===== config.mk =====
export PLATFORM = ihp-sg13g2
export DESIGN_NAME = dphy_delay_calib
export DESIGN_NICKNAME = d
export VERILOG_FILES = /design/src/rtl/dphy_calib_pkg.sv /design/src/rtl/dphy_eye_tracker.sv /design/src/rtl/dphy_delay_calib.sv
export SDC_FILE = /design/constraint.sdc
export NUM_CORES = 1
export LEC_CHECK = 0
export BUFFER_PORTS_ARGS = -buffer_cell sg13g2_buf_4
export CORE_MARGIN = 25
export CORE_UTILIZATION = 53
export DETAILED_ROUTE_END_ITERATION = 16
export PLACE_DENSITY = 0.76
export REMOVE_ABC_BUFFERS = 1
export SYNTH_ARGS = -nofsm -noshare
export SYNTH_HDL_FRONTEND = slang
export SYNTH_SLANG_ARGS = --single-unit

===== constraint.sdc =====
create_clock -name byte_clk_i -period 1.6 [get_ports byte_clk_i]
set_input_delay 0.16 -clock byte_clk_i [delete_from_list [all_inputs] [get_ports byte_clk_i]]
set_output_delay 0.16 -clock byte_clk_i [all_outputs]
set_load 0.02 [all_outputs]

===== src/rtl/dphy_calib_pkg.sv =====
// Shared definitions for the D-PHY lane delay calibration block:
// default training constants, FSM state type and the eye-centre helper.
package dphy_calib_pkg;

  localparam logic [7:0] DEF_PATTERN = 8'hB8;
  localparam int         DEF_SAMPLES = 256;
  localparam int         DEF_SETTLE  = 8;
  localparam int         DEF_MIN_EYE = 3;
  localparam int         NUM_TAPS    = 32;

  typedef enum logic [2:0] {
    ST_IDLE,
    ST_PARK,
    ST_SETTLE,
    ST_SAMPLE,
    ST_STEP,
    ST_ALIGN,
    ST_DONE
  } calib_state_t;

  // The sum stays 6 bits wide; start + len never exceeds 32, so the centre fits in 0..31.
  function automatic logic [5:0] eye_center(input logic [4:0] start, input logic [5:0] len);
    return {1'b0, start} + {1'b0, len[5:1]};
  endfunction

endpackage


===== src/rtl/dphy_eye_tracker.sv =====
// Tracks the current run of passing taps and remembers the longest one seen,
// the earliest run winning a tie; runs are closed at tap 31 and never wrap.
module dphy_eye_tracker
  import dphy_calib_pkg::*;
(
  input  logic       byte_clk_i,
  input  logic       rst_i,
  input  logic       clear,
  input  logic       eval,
  input  logic       pass,
  input  logic [4:0] tap,
  output logic [4:0] best_start,
  output logic [5:0] best_len
);

  logic [4:0] run_start;
  logic [5:0] run_len;
  logic [5:0] len_now;
  logic [4:0] start_now;
  logic       run_ends;

  always_comb begin
    len_now   = pass ? run_len + 6'd1 : run_len;
    start_now = (pass && run_len == 6'd0) ? tap : run_start;
    run_ends  = !pass || (tap == 5'(NUM_TAPS - 1));
  end

  always_ff @(posedge byte_clk_i) begin
    if (rst_i || clear) begin
      run_start  <= '0;
      run_len    <= '0;
      best_start <= '0;
      best_len   <= '0;
    end else if (eval) begin
      if (run_ends) begin
        run_start <= '0;
        run_len   <= '0;
        if (len_now > best_len) begin
          best_len   <= len_now;
          best_start <= start_now;
        end
      end else begin
        run_len   <= len_now;
        run_start <= start_now;
      end
    end
  end

endmodule


===== src/rtl/dphy_delay_calib.sv =====
// Sweeps the lane IDELAY over all 32 taps while comparing the training byte,
// then steps the delay to the centre of the widest passing eye.
module dphy_delay_calib
  import dphy_calib_pkg::*;
#(
  parameter logic [7:0] PATTERN = DEF_PATTERN,
  parameter int         SAMPLES = DEF_SAMPLES,
  parameter int         SETTLE  = DEF_SETTLE,
  parameter int         MIN_EYE = DEF_MIN_EYE
) (
  input  logic       byte_clk_i,
  input  logic       rst_i,
  input  logic       start_i,
  input  logic [7:0] byte_data_i,
  input  logic       byte_valid_i,
  input  logic [4:0] cur_delay_i,
  output logic       inc_delay_o,
  output logic       busy_o,
  output logic       done_o,
  output logic       fail_o,
  output logic [4:0] best_delay_o,
  output logic [5:0] eye_width_o
);

  localparam int            SW          = $clog2(SAMPLES);
  localparam int            TW          = $clog2(SETTLE + 2);
  localparam logic [SW-1:0] LAST_SAMPLE = SW'(SAMPLES - 1);
  localparam logic [TW-1:0] WAIT_FULL   = TW'(SETTLE);
  localparam logic [TW-1:0] WAIT_M1     = TW'(SETTLE - 1);
  localparam logic [5:0]    MIN_LEN     = 6'(MIN_EYE);
  localparam logic [4:0]    LAST_TAP    = 5'(NUM_TAPS - 1);

  calib_state_t  state, state_next;
  logic [TW-1:0] timer;
  logic [4:0]    tap_idx;
  logic [SW-1:0] sample_cnt;
  logic          mismatch;
  logic          tap_pass;
  logic          inc;
  logic          last_byte;
  logic          byte_bad;
  logic [4:0]    best_start;
  logic [5:0]    best_len;
  logic [5:0]    center;
  logic          eye_too_small;

  assign last_byte     = byte_valid_i && (sample_cnt == LAST_SAMPLE);
  assign byte_bad      = (byte_data_i != PATTERN);
  assign center        = eye_center(best_start, best_len);
  assign eye_too_small = (best_len < MIN_LEN);

  dphy_eye_tracker u_tracker (
    .byte_clk_i (byte_clk_i),
    .rst_i      (rst_i),
    .clear      (state == ST_IDLE && start_i),
    .eval       (state == ST_STEP),
    .pass       (tap_pass),
    .tap        (tap_idx),
    .best_start (best_start),
    .best_len   (best_len)
  );

  always_ff @(posedge byte_clk_i) begin
    if (rst_i) state <= ST_IDLE;
    else       state <= state_next;
  end

  // Every increment is issued only once the wait timer has run out, which keeps pulses SETTLE apart.
  always_comb begin
    state_next = state;
    inc        = 1'b0;
    case (state)
      ST_IDLE:   if (start_i) state_next = ST_PARK;
      ST_PARK: begin
        if (timer == '0) begin
          if (cur_delay_i == 5'd0) state_next = ST_SETTLE;
          else                     inc        = 1'b1;
        end
      end
      ST_SETTLE: if (timer == '0) state_next = ST_SAMPLE;
      ST_SAMPLE: if (last_byte) state_next = ST_STEP;
      ST_STEP: begin
        inc        = 1'b1;
        state_next = (tap_idx == LAST_TAP) ? ST_ALIGN : ST_SETTLE;
      end
      ST_ALIGN: begin
        if (eye_too_small) begin
          state_next = ST_IDLE;
        end else if (timer == '0) begin
          if ({1'b0, cur_delay_i} == center) state_next = ST_DONE;
          else                               inc        = 1'b1;
        end
      end
      ST_DONE:   state_next = ST_IDLE;
      default:   state_next = ST_IDLE;
    endcase
  end

  assign inc_delay_o = inc;
  assign busy_o      = (state != ST_IDLE) && (state != ST_DONE);
  assign done_o      = (state == ST_DONE);

  always_ff @(posedge byte_clk_i) begin
    if (rst_i) begin
      timer      <= '0;
      tap_idx    <= '0;
      sample_cnt <= '0;
      mismatch   <= 1'b0;
      tap_pass   <= 1'b0;
    end else begin
      case (state)
        ST_IDLE: begin
          timer   <= '0;
          tap_idx <= '0;
        end
        ST_PARK: begin
          if (timer != '0) begin
            timer <= timer - 1'b1;
          end else if (cur_delay_i == 5'd0) begin
            timer   <= WAIT_M1;
            tap_idx <= '0;
          end else begin
            timer <= WAIT_FULL;
          end
        end
        ST_SETTLE: begin
          if (timer != '0) begin
            timer <= timer - 1'b1;
          end else begin
            sample_cnt <= '0;
            mismatch   <= 1'b0;
          end
        end
        ST_SAMPLE: begin
          if (byte_valid_i) begin
            sample_cnt <= sample_cnt + 1'b1;
            mismatch   <= mismatch | byte_bad;
            if (last_byte) tap_pass <= !(mismatch || byte_bad);
          end
        end
        ST_STEP: begin
          timer   <= (tap_idx == LAST_TAP) ? WAIT_FULL : WAIT_M1;
          tap_idx <= tap_idx + 5'd1;
        end
        ST_ALIGN: begin
          if (timer != '0) timer <= timer - 1'b1;
          else if (inc)    timer <= WAIT_FULL;
        end
        default: ;
      endcase
    end
  end

  // Results are cleared on a new request and held after completion until the next one.
  always_ff @(posedge byte_clk_i) begin
    if (rst_i) begin
      fail_o       <= 1'b0;
      best_delay_o <= '0;
      eye_width_o  <= '0;
    end else if (state == ST_IDLE && start_i) begin
      fail_o       <= 1'b0;
      best_delay_o <= '0;
      eye_width_o  <= '0;
    end else if (state == ST_ALIGN && eye_too_small) begin
      fail_o       <= 1'b1;
      best_delay_o <= '0;
      eye_width_o  <= best_len;
    end else if (state == ST_ALIGN && state_next == ST_DONE) begin
      best_delay_o <= center[4:0];
      eye_width_o  <= best_len;
    end
  end

endmodule


==> metrics.md, run 1 <==
| Metric | Value |
|---|---|
| Run status | `finished, violations left` |
| Failing checks | `negative setup slack` |
| DR vias/cell | `5.99` |
| Total global routing overflow | `0` |
| Drc violations | `0` |
| Remaining antenna violation count after routing | `0` |
| Number of buffers inserted for hold repair after clock tree synthesis | `0` |
| Library cells used by synthesis | `32` |
| Combined global-route utilization of all metal layers | `6.42%` |
| Placed cell area | `7510 µm²` |
| Fin Clk Skew | `6.60 ps` |
| Final Hold Slack | `85.3 ps` |
| Top cell type by total area after synthesis | `sg13g2_dfrbpq_1` |
| Final Worst Setup Slack | `-92.8 ps` |
| Wire per inst | `21.3 µm` |
| Critical path endpoint category | `output port` |
| Top-Level Pins | `32` |
| Core Util, Final | `64.2%` |
| Warning count from the yosys run | `1` |
| Clock tree from TritonCTS | `built` |
| Core Box Area | `12300 µm²` |
| Clock Sink Count | `56` |
| Initial cell density of the core | `55.0%` |
| Combined area of all synthesized cells | `6770 µm²` |
| Worst-case clock buffer depth | `2` |
| Drt initial violations | `215` |
| Maximum net fanout on the critical path | `4` |
| Fraction of layout cells with a size suffix above 1 | `12.0%` |
| Yosys top cell area share | `40.6%` |
| Clock Tree Root | `sg13g2_buf_4` |
| Cell Count Post-Placement | `549` |
| Pre-CTS setup slack | `42.8 ps` |
| Top cells by area, synth | `sg13g2_dfrbpq_1 (41%), sg13g2_nor2_1 (6.7%), sg13g2_a21oi_1 (5.9%), sg13g2_mux2_1 (5.9%), sg13g2_o21ai_1 (5.0%)` |
| Well-tap cell count | `0` |
| Number of nets at the end of the flow | `602` |
| Post-route minimum period | `1690 ps` |
| Measured slew at the worst slew-check pin | `344 ps` |
| Post-route design area | `7910 µm²` |
| Max-fanout violation count | `0` |
| Pre-antenna DRT Iters | `4` |
| Highest attainable clock frequency | `591 MHz` |
| Vias in the first global route | `3388` |
| Number of endpoints failing setup at the final stage | `2` |
| Post-synthesis to final-layout area growth | `16.9%` |
| Count of input and output buffers | `31` |
| Kind of critical path | `flip-flop to output port` |
| Setup_tns | `-182 ps` |
| Mean cell area of the mapped netlist | `14.6 µm²` |
| Arrival time at the worst endpoint | `1530 ps` |
| Synthesized instance count | `463` |
| Antenna diode count | `0` |
| Number of pins with negative max-slew slack in the final report | `0` |
| Maximum number of pins on one net before global-route repair | `9` |
| Die area | `26600 µm²` |
| Max Cap Viol | `0` |
| Initial antenna violation count | `0` |
| Pwr per Cell Area | `324 nW/µm²` |
| Die Y-Extent | `163 µm` |
| Number of H-tree levels | `3` |
| Final period utilization | `106%` |
| Setup repair after global routing missed its margin | `true` |
| Global placement routability congestion | `0.508` |
| Total half-perimeter wirelength after legalization and detailed placement | `9350 µm` |
| Worst-Skew Late Latency | `230 ps` |
| Final routed wirelength across all metal layers | `12400 µm` |
| Horiz. Die Dim | `163 µm` |
| Non-filler instance count after layout | `583` |
| Setup crit start kind | `flip-flop` |
| Number of buffers added by the clock tree synthesis step | `9` |
| Vias after detailed routing | `3495` |
| Count of state elements after synthesis | `56` |
| Final number of hold-violating endpoints | `0` |
| Sum of internal, switching and leakage power | `2.56 mW` |
| Row Count | `29` |
| Leakage power figure | `310 nW` |
| Maximum vdd ir drop | `4.21 mV` |
| Clock input transition at the sequential cells of the worst setup and hold paths | `50 ps` |
| Proportion of synthesized chip area in sequential cells | `40.6%` |
| Required @ worst endpoint | `1440 ps` |
| Normalized max-slew margin | `86.3%` |
| Type of the worst min-delay path | `input pin to flip-flop` |
| Wire length of the first global-routing pass | `19900 µm` |
## cell type report
cell class,count,area [µm²]
inverters,15,81.6
repair buffers,96,962
multi-input cells,351,3580
tie cells,56,406
clock buffers,9,131
fillers,640,4400
flip-flops and latches,56,2750
## cells in the mapped netlist
cell             instances
sg13g2_tiehi             1
sg13g2_or2_1             6
sg13g2_a21oi_2           2
sg13g2_inv_1            15
sg13g2_or4_1             2
sg13g2_a22oi_1          18
sg13g2_xor2_1            4
sg13g2_nor2b_1          13
sg13g2_nand4_1           7
sg13g2_a21o_1           13
sg13g2_buf_1            24
sg13g2_and4_1            3
sg13g2_o21ai_1          37
sg13g2_nand2_1          27
sg13g2_nor2_2            1
sg13g2_nor4_1            2
sg13g2_nand3_1          13
sg13g2_dfrbpq_1         56
sg13g2_mux2_1           22
sg13g2_nor4_2            1
sg13g2_a221oi_1          2
sg13g2_nand2b_1          4
sg13g2_and2_1           28
sg13g2_or3_1             2
sg13g2_a21oi_1          44
sg13g2_xnor2_1          14
sg13g2_and3_1            6
sg13g2_nor3_1           13
sg13g2_buf_2            10
sg13g2_nor2_1           62
sg13g2_nand3b_1          5
sg13g2_buf_8             6
## state kept, by name, indices dropped and copies added, names as in the netlist
register,flops
sample_cnt,8
eye_width_o,6
u_tracker.best_len,6
u_tracker.run_len,6
best_delay_o,5
tap_idx,5
u_tracker.best_start,5
u_tracker.run_start,5
timer,4
state,3
fail_o,1
mismatch,1
tap_pass,1
## logic make-up (layout without fill, tap and decap cells)
family / after synthesis / in the layout / share of synthesized area [%]
AND/OR/NAND/NOR: 195 / 195 / 25.3
AO/OA/AOI/OAI: 116 / 116 / 17.0
flip-flops: 56 / 56 / 40.6
buffers and inverters: 55 / 120 / 7.21
multiplexers: 22 / 22 / 5.90
XOR/XNOR: 18 / 18 / 3.86
other: 1 / 56 / 0.107
## per-layer routing
layer / wire length, µm / vias up / part of all wire (%) / track usage [%]
Metal4: 652 / 0 / 5.3 / 0.257
Metal2: 6370 / 1568 / 51 / 16.4
Metal3: 5370 / 110 / 43 / 9.75
Metal1: - / 1817 / - / -
Metal5: 0 / - / 0 / 0
## placed cells by master (no fill, tap or decap), drive strengths merged
master | synthesis | final
buf | 40 | 105
nor2 | 63 | 63
tiehi | 1 | 56
dfrbpq | 56 | 56
a21oi | 46 | 46
o21ai | 37 | 37
and2 | 28 | 28
nand2 | 27 | 27
mux2 | 22 | 22
a22oi | 18 | 18
inv | 15 | 15
xnor2 | 14 | 14
nor2b | 13 | 13
nand3 | 13 | 13
a21o | 13 | 13
nor3 | 13 | 13
nand4 | 7 | 7
or2 | 6 | 6
and3 | 6 | 6
nand3b | 5 | 5
xor2 | 4 | 4
nand2b | 4 | 4
and4 | 3 | 3
nor4 | 3 | 3
or3 | 2 | 2
or4 | 2 | 2
a221oi | 2 | 2
## power breakdown
part	internal (mW)	switching (mW)
Sequential	1.90	0.00440
Clock	0.208	0.291
Combinational	0.0638	0.0985
## repair_timing
| action | 4_1_cts | 5_1_grt |
|---|---|---|
| resized for setup | 9 | 15 |
| setup endpoints to repair | 2 | 23 |
| pin swaps | 10 | 10 |
| setup buffers | 17 | 13 |
## path summary, 6_finish.rpt
path / depth (start not counted) / slack (ps) / to / startpoint
min reg2reg: 2 / 290 / best_delay_o[0]$_SDFFE_PP0P_ / best_delay_o[0]$_SDFFE_PP0P_
max reg2reg: 15 / -90 / best_delay_o[4]$_SDFFE_PP0P_ / u_tracker.best_start[1]$_SDFFE_PP0P_
max: 10 / -90 / inc_delay_o / u_tracker.best_start[1]$_SDFFE_PP0P_
min: 2 / 90 / sample_cnt[3]$_SDFFE_PP0P_ / rst_i
## worst max-delay path, stage by stage, from the launching register on
cell and delay, ps:
sg13g2_dfrbpq_2 210, sg13g2_a22oi_1 160, sg13g2_o21ai_1 140, sg13g2_buf_2 110
sg13g2_buf_2 80, sg13g2_and3_1 70, sg13g2_o21ai_1 120, sg13g2_a21o_1 160
sg13g2_nand2_2 50, sg13g2_o21ai_1 60, sg13g2_buf_4 140
No activity file was read; power rests on OpenSTA's default activity.
==> run 2, diff against run 1 <==
- TNS_END_PERCENT: unset -> 1
==> run 2 against run 1 <==
- the run still ends with negative setup slack unresolved
- clock power hardly changed
- worst hold slack worse by 2.2 ps
- clock skew hardly changed
- largest cell class unchanged
- highest routed layer is now Metal5
==> metrics.md, run 2 (same netlist as run 1, synthesis figures left out) <==
| Metric | Value |
|---|---|
| Final-layout fill cell count | `642` |
| Fraction of Metal2 tracks used by global routing | `16.4%` |
| Core Util, Final | `64.0%` |
| Leakage power figure | `312 nW` |
| Top-Level Pins | `32` |
| Horiz. Die Dim | `163 µm` |
| Maximum number of pins on one net before global-route repair | `9` |
| Number of buffers inserted for hold repair after clock tree synthesis | `0` |
| Top Usage Layer GRT | `Metal2` |
| Drt initial violations | `238` |
| Worst-case clock buffer depth | `2` |
| Setup repair after global routing missed its margin | `true` |
| Measured slew at the worst slew-check pin | `310 ps` |
| Final routed wirelength across all metal layers | `12300 µm` |
| Pwr per Cell Area | `325 nW/µm²` |
| Vias after detailed routing | `3498` |
| Kind of critical path | `flip-flop to flip-flop` |
| Total half-perimeter wirelength after legalization and detailed placement | `9350 µm` |
| Setup crit start kind | `flip-flop` |
| DR vias/cell | `6.01` |
| Required @ worst endpoint | `1710 ps` |
| Max FFs per register | `8` |
| Normalized max-slew margin | `87.6%` |
| Core Box Area | `12300 µm²` |
| Pre-CTS setup slack | `42.8 ps` |
| Max-fanout violation count | `0` |
| Number of buffers added by the clock tree synthesis step | `9` |
| Run status | `finished, violations left` |
| Count of input and output buffers | `31` |
| Number of H-tree levels | `3` |
| Antenna diode count | `0` |
| Critical path endpoint category | `flip-flop` |
| Most flops, register | `sample_cnt` |
| Total global routing overflow | `0` |
| Final number of hold-violating endpoints | `0` |
| Fin Clk Skew | `6.83 ps` |
| Maximum vdd ir drop | `4.22 mV` |
| Well-tap cell count | `0` |
| Top library cells by usage in the layout, fill and taps aside | `sg13g2_nor2_1 (62), sg13g2_tiehi (56), sg13g2_buf_1 (54)` |
| Clock Sink Count | `56` |
| Die Y-Extent | `163 µm` |
| Most common library cell in the layout ignoring fill and taps | `sg13g2_nor2_1` |
| Clock tree from TritonCTS | `built` |
| Initial cell density of the core | `55.0%` |
| Pre-antenna DRT Iters | `4` |
| Global placement routability congestion | `0.508` |
| Row Count | `29` |
| Die area | `26600 µm²` |
| Worst-Skew Late Latency | `240 ps` |
| Maximum net fanout on the critical path | `5` |
| Footprint of the multi-input gates | `3570 µm²` |
| Fraction of layout cells with a size suffix above 1 | `11.5%` |
| Type of the worst min-delay path | `input pin to flip-flop` |
| Cell Count Post-Placement | `549` |
| Arrival time at the worst endpoint | `1800 ps` |
| Number of nets at the end of the flow | `601` |
| Vias in the first global route | `3388` |
| Number of endpoints failing setup at the final stage | `14` |
| Wire per inst | `21.1 µm` |
| Clock input transition at the sequential cells of the worst setup and hold paths | `50 ps` |
| Final period utilization | `105%` |
| Register area | `2750 µm²` |
| Clock Tree Root | `sg13g2_buf_4` |
| Final Worst Setup Slack | `-87.7 ps` |
| Max Cap Viol | `0` |
| Number of pins with negative max-slew slack in the final report | `0` |
| GR Layer Usage Metal4 | `0.257%` |
| Failing checks | `negative setup slack` |
| Highest attainable clock frequency | `593 MHz` |
| Initial antenna violation count | `0` |
| Remaining antenna violation count after routing | `0` |
| Drc violations | `0` |
| Post-synthesis to final-layout area growth | `16.4%` |
| Combined global-route utilization of all metal layers | `6.42%` |
| Wire length of the first global-routing pass | `19900 µm` |
| Non-filler instance count after layout | `582` |
| Post-route minimum period | `1690 ps` |
| Metal3 track utilization from global routing | `9.75%` |
[run 2: report_power, final]
| part | switching [mW] | internal [mW] |
|---|---|---|
| logic | 0.0978 | 0.0639 |
| registers | 0.00439 | 1.90 |
| clock network | 0.291 | 0.208 |
| total | 0.394 | 2.17 |
[run 2: path summary, 6_finish.rpt]
| kind | start | to | slack [ps] | cells after the start |
|---|---|---|---|---|
| worst min register to register | best_delay_o[0]$_SDFFE_PP0P_ | best_delay_o[0]$_SDFFE_PP0P_ | 300 | 2 |
| worst min-delay path | rst_i | sample_cnt[3]$_SDFFE_PP0P_ | 80 | 2 |
| worst max-delay path | u_tracker.best_len[2]$_SDFFE_PP0P_ | best_delay_o[4]$_SDFFE_PP0P_ | -90 | 15 |
| worst max register to register | u_tracker.best_len[2]$_SDFFE_PP0P_ | best_delay_o[4]$_SDFFE_PP0P_ | -90 | 15 |
[run 2: layer usage]
metal / up-vias / wire length (µm)
Metal4: 2 / 588
Metal1: 1814 / -
Metal3: 99 / 5340
Metal5: - / 12
Metal2: 1583 / 6360
[run 2: cell type report]
type / count / share of cell area (%)
repair buffers: 95 / 11.9
multi-input cells: 351 / 45.3
flip-flops and latches: 56 / 34.9
clock buffers: 9 / 1.66
tie cells: 56 / 5.16
inverters: 15 / 1.04
[run 2: what timing repair did]
item                                    CTS  global route
endpoints found under the setup margin    2            23
setup buffers                            17             8
gates resized for setup                   9            11
pin swaps                                10             6
[run 2: worst max-delay path, cell delays in order (launching register included)]
cell and delay, ps:
sg13g2_dfrbpq_2 220, sg13g2_a22oi_1 120, sg13g2_o21ai_1 170, sg13g2_buf_1 110, sg13g2_buf_1 70, sg13g2_buf_1 60, sg13g2_buf_1 70, sg13g2_buf_1 60
sg13g2_buf_1 70, sg13g2_buf_1 60, sg13g2_buf_2 70, sg13g2_nand3_1 100, sg13g2_a21oi_2 100, sg13g2_xnor2_1 130, sg13g2_nor3_2 70, sg13g2_nor3_2 70
[run 2: through the flow]
stage          power (mW)  hold WS (ps)  cell area, µm²  TNS [ps]
2_1_floorplan        2.01           213            6760     -2080
3_3_place_gp         2.08           283            7510         0
5_1_grt              2.65          57.8            7880     -2600
3_5_place_dp         2.08           287            7510         0
6_report             2.56          83.2            7880      -757
4_1_cts              2.58          68.6            7780     -7.65
==> run 3, diff against run 2 <==
- CORE_ASPECT_RATIO: unset -> 0.7
==> run 3 against run 2 <==
- the run now ends clean
- highest routed layer is now Metal4
- sequential power about the same
- clock skew increased by 1.2 ps
- critical path type is now flip-flop to output port
- critical path depth decreased by 6
- non-clock buffer count decreased by 11
- core utilization decreased by 0.26 points
- design area decreased by 1.4%
==> metrics.md, run 3 (same netlist as run 1, synthesis figures left out) <==
| Metric | Value |
|---|---|
| Maximum vdd ir drop | `7.01 mV` |
| Flop pwr share | `74.0%` |
| Max FFs per register | `8` |
| Initial cell density of the core | `55.5%` |
| Arrival time at the worst endpoint | `1420 ps` |
| Core Box Area | `12200 µm²` |
| Highest attainable clock frequency | `631 MHz` |
| Setup crit start kind | `flip-flop` |
| Core Util, Final | `63.7%` |
| Fin Clk Skew | `8.05 ps` |
| Global placement routability congestion | `0.533` |
| Horiz. Die Dim | `185 µm` |
| Most flops, register | `sample_cnt` |
| Remaining antenna violation count after routing | `0` |
| Top library cells by usage in the layout, fill and taps aside | `sg13g2_nor2_1 (60), sg13g2_tiehi (56), sg13g2_dfrbpq_1 (48), sg13g2_buf_1 (48), sg13g2_a21oi_1 (43)` |
| Placed cell area | `7510 µm²` |
| Die Y-Extent | `145 µm` |
| Top-Level Pins | `32` |
| Vias after detailed routing | `3354` |
| Number of endpoints failing setup at the final stage | `0` |
| Wire length of the first global-routing pass | `20200 µm` |
| Required @ worst endpoint | `1440 ps` |
| Critical path cell sequence | `a22oi_1 -> o21ai_1 -> buf_2 -> and3_1 -> a21oi_2 -> a21o_1 -> nand2_2 -> o21ai_1 -> buf_4` |
| Maximum number of pins on one net before global-route repair | `9` |
| Clock input transition at the sequential cells of the worst setup and hold paths | `60 ps` |
| Clock tree from TritonCTS | `built` |
| Number of pins with negative max-slew slack in the final report | `0` |
| Pwr per Cell Area | `331 nW/µm²` |
| Cell family with most CP delay | `compound AO/OA/AOI/OAI gates` |
| Number of buffers added by the clock tree synthesis step | `9` |
| Post-synthesis to final-layout area growth | `14.8%` |
| Clock Tree Root | `sg13g2_buf_4` |
| Normalized max-slew margin | `85.8%` |
| Type of the worst min-delay path | `input pin to flip-flop` |
| Critical path endpoint category | `output port` |
| Setup repair after global routing missed its margin | `true` |
| Vias in the first global route | `3443` |
| Final number of hold-violating endpoints | `0` |
| Post-route design area | `7770 µm²` |
| Final routed wirelength across all metal layers | `12500 µm` |
| Drc violations | `0` |
| Well-tap cell count | `0` |
| Drt initial violations | `237` |
| Comb pwr share | `6.3%` |
| Worst-case clock buffer depth | `2` |
| Final period utilization | `99.0%` |
| P_int | `2.17 mW` |
| Number of nets at the end of the flow | `590` |
| Number of H-tree levels | `3` |
| Row Count | `24` |
| Worst-Skew Late Latency | `240 ps` |
| Number of buffers inserted for hold repair after clock tree synthesis | `0` |
| Leakage power figure | `310 nW` |
| Die area | `26700 µm²` |
| Run status | `finished clean` |
| Number of buffers and inverters on the critical path | `2` |
| Dominant cell type by count on the critical path | `sg13g2_o21ai_1` |
| Maximum net fanout on the critical path | `5` |
| Clock Sink Count | `56` |
| Sum of internal, switching and leakage power | `2.57 mW` |
| Most common library cell in the layout ignoring fill and taps | `sg13g2_nor2_1` |
| Net Switching | `402 µW` |
| Portion of total power attributed to the clock network | `19.7%` |
| Initial antenna violation count | `0` |
| Slowest cell on the critical path | `sg13g2_dfrbpq_2` |
| Fraction of layout cells with a size suffix above 1 | `10.9%` |
| Max-fanout violation count | `0` |
| DR vias/cell | `5.87` |
| Post-route minimum period | `1580 ps` |
| Measured slew at the worst slew-check pin | `355 ps` |
| Sw Share | `15.7%` |
| Kind of critical path | `flip-flop to output port` |
| Total half-perimeter wirelength after legalization and detailed placement | `9910 µm` |
| Antenna diode count | `0` |
| Max Cap Viol | `0` |
| Count of input and output buffers | `31` |
| Wire per inst | `21.9 µm` |
| Total global routing overflow | `0` |
| Combined global-route utilization of all metal layers | `6.40%` |
| Worst path max stage delay | `220 ps` |
| Final-layout fill cell count | `653` |
| Pre-antenna DRT Iters | `4` |
[run 3: what timing repair did]
item,4_1_cts,5_1_grt
setup buffers,5,7
resized for setup,4,13
endpoints found under the hold margin,0,0
cloned,0,0
pin swaps,5,10
endpoints found under the setup margin,1,15
[run 3: worst paths after layout]
kind / slack [ps] / cells past startpoint / to / start
worst max-delay path: 20 / 9 / inc_delay_o / u_tracker.best_len[2]$_SDFFE_PP0P_
worst min-delay path: 50 / 2 / state[2]$_SDFF_PP0_ / rst_i
worst max register to register: 100 / 8 / eye_width_o[0]$_SDFFE_PP0P_ / u_tracker.best_len[2]$_SDFFE_PP0P_
worst min register to register: 300 / 2 / best_delay_o[0]$_SDFFE_PP0P_ / best_delay_o[0]$_SDFFE_PP0P_
[run 3: area by class of cell]
cell class,instances,area [µm²],area share [%]
inverters,15,81.6,1.05
clock buffers,9,131,1.68
multi-input cells,351,3550,45.7
repair buffers,84,844,10.9
tie cells,56,406,5.23
flip-flops and latches,56,2760,35.5
[run 3: metal layers]
metal | track usage (%) | wire [µm] | up-vias
Metal5 | 0 | 0 | -
Metal4 | 0 | 312 | 0
Metal3 | 11.4 | 6190 | 66
Metal2 | 14.4 | 6000 | 1501
Metal1 | - | - | 1787
[run 3: power by group through the flow]
stage                     sequential [mW]  clock, mW  combinational [mW]
after global placement               1.93          0               0.152
final                                1.90      0.507               0.161
after detailed placement             1.93          0               0.157
after global routing                 1.90      0.583               0.179
after floorplan                      1.93          0              0.0844
after CTS                            1.90      0.521               0.158
[run 3: through the flow]
step,instances,TNS (ps),worst slack (ps),hold slack [ps]
after floorplan,478,-2080,-208,213
after global placement,550,0,101,291
after detailed placement,550,0,81.0,294
after CTS,564,0,6.18,42.2
after global routing,571,-102,-95.4,31.3
final,571,0,16.0,51.1
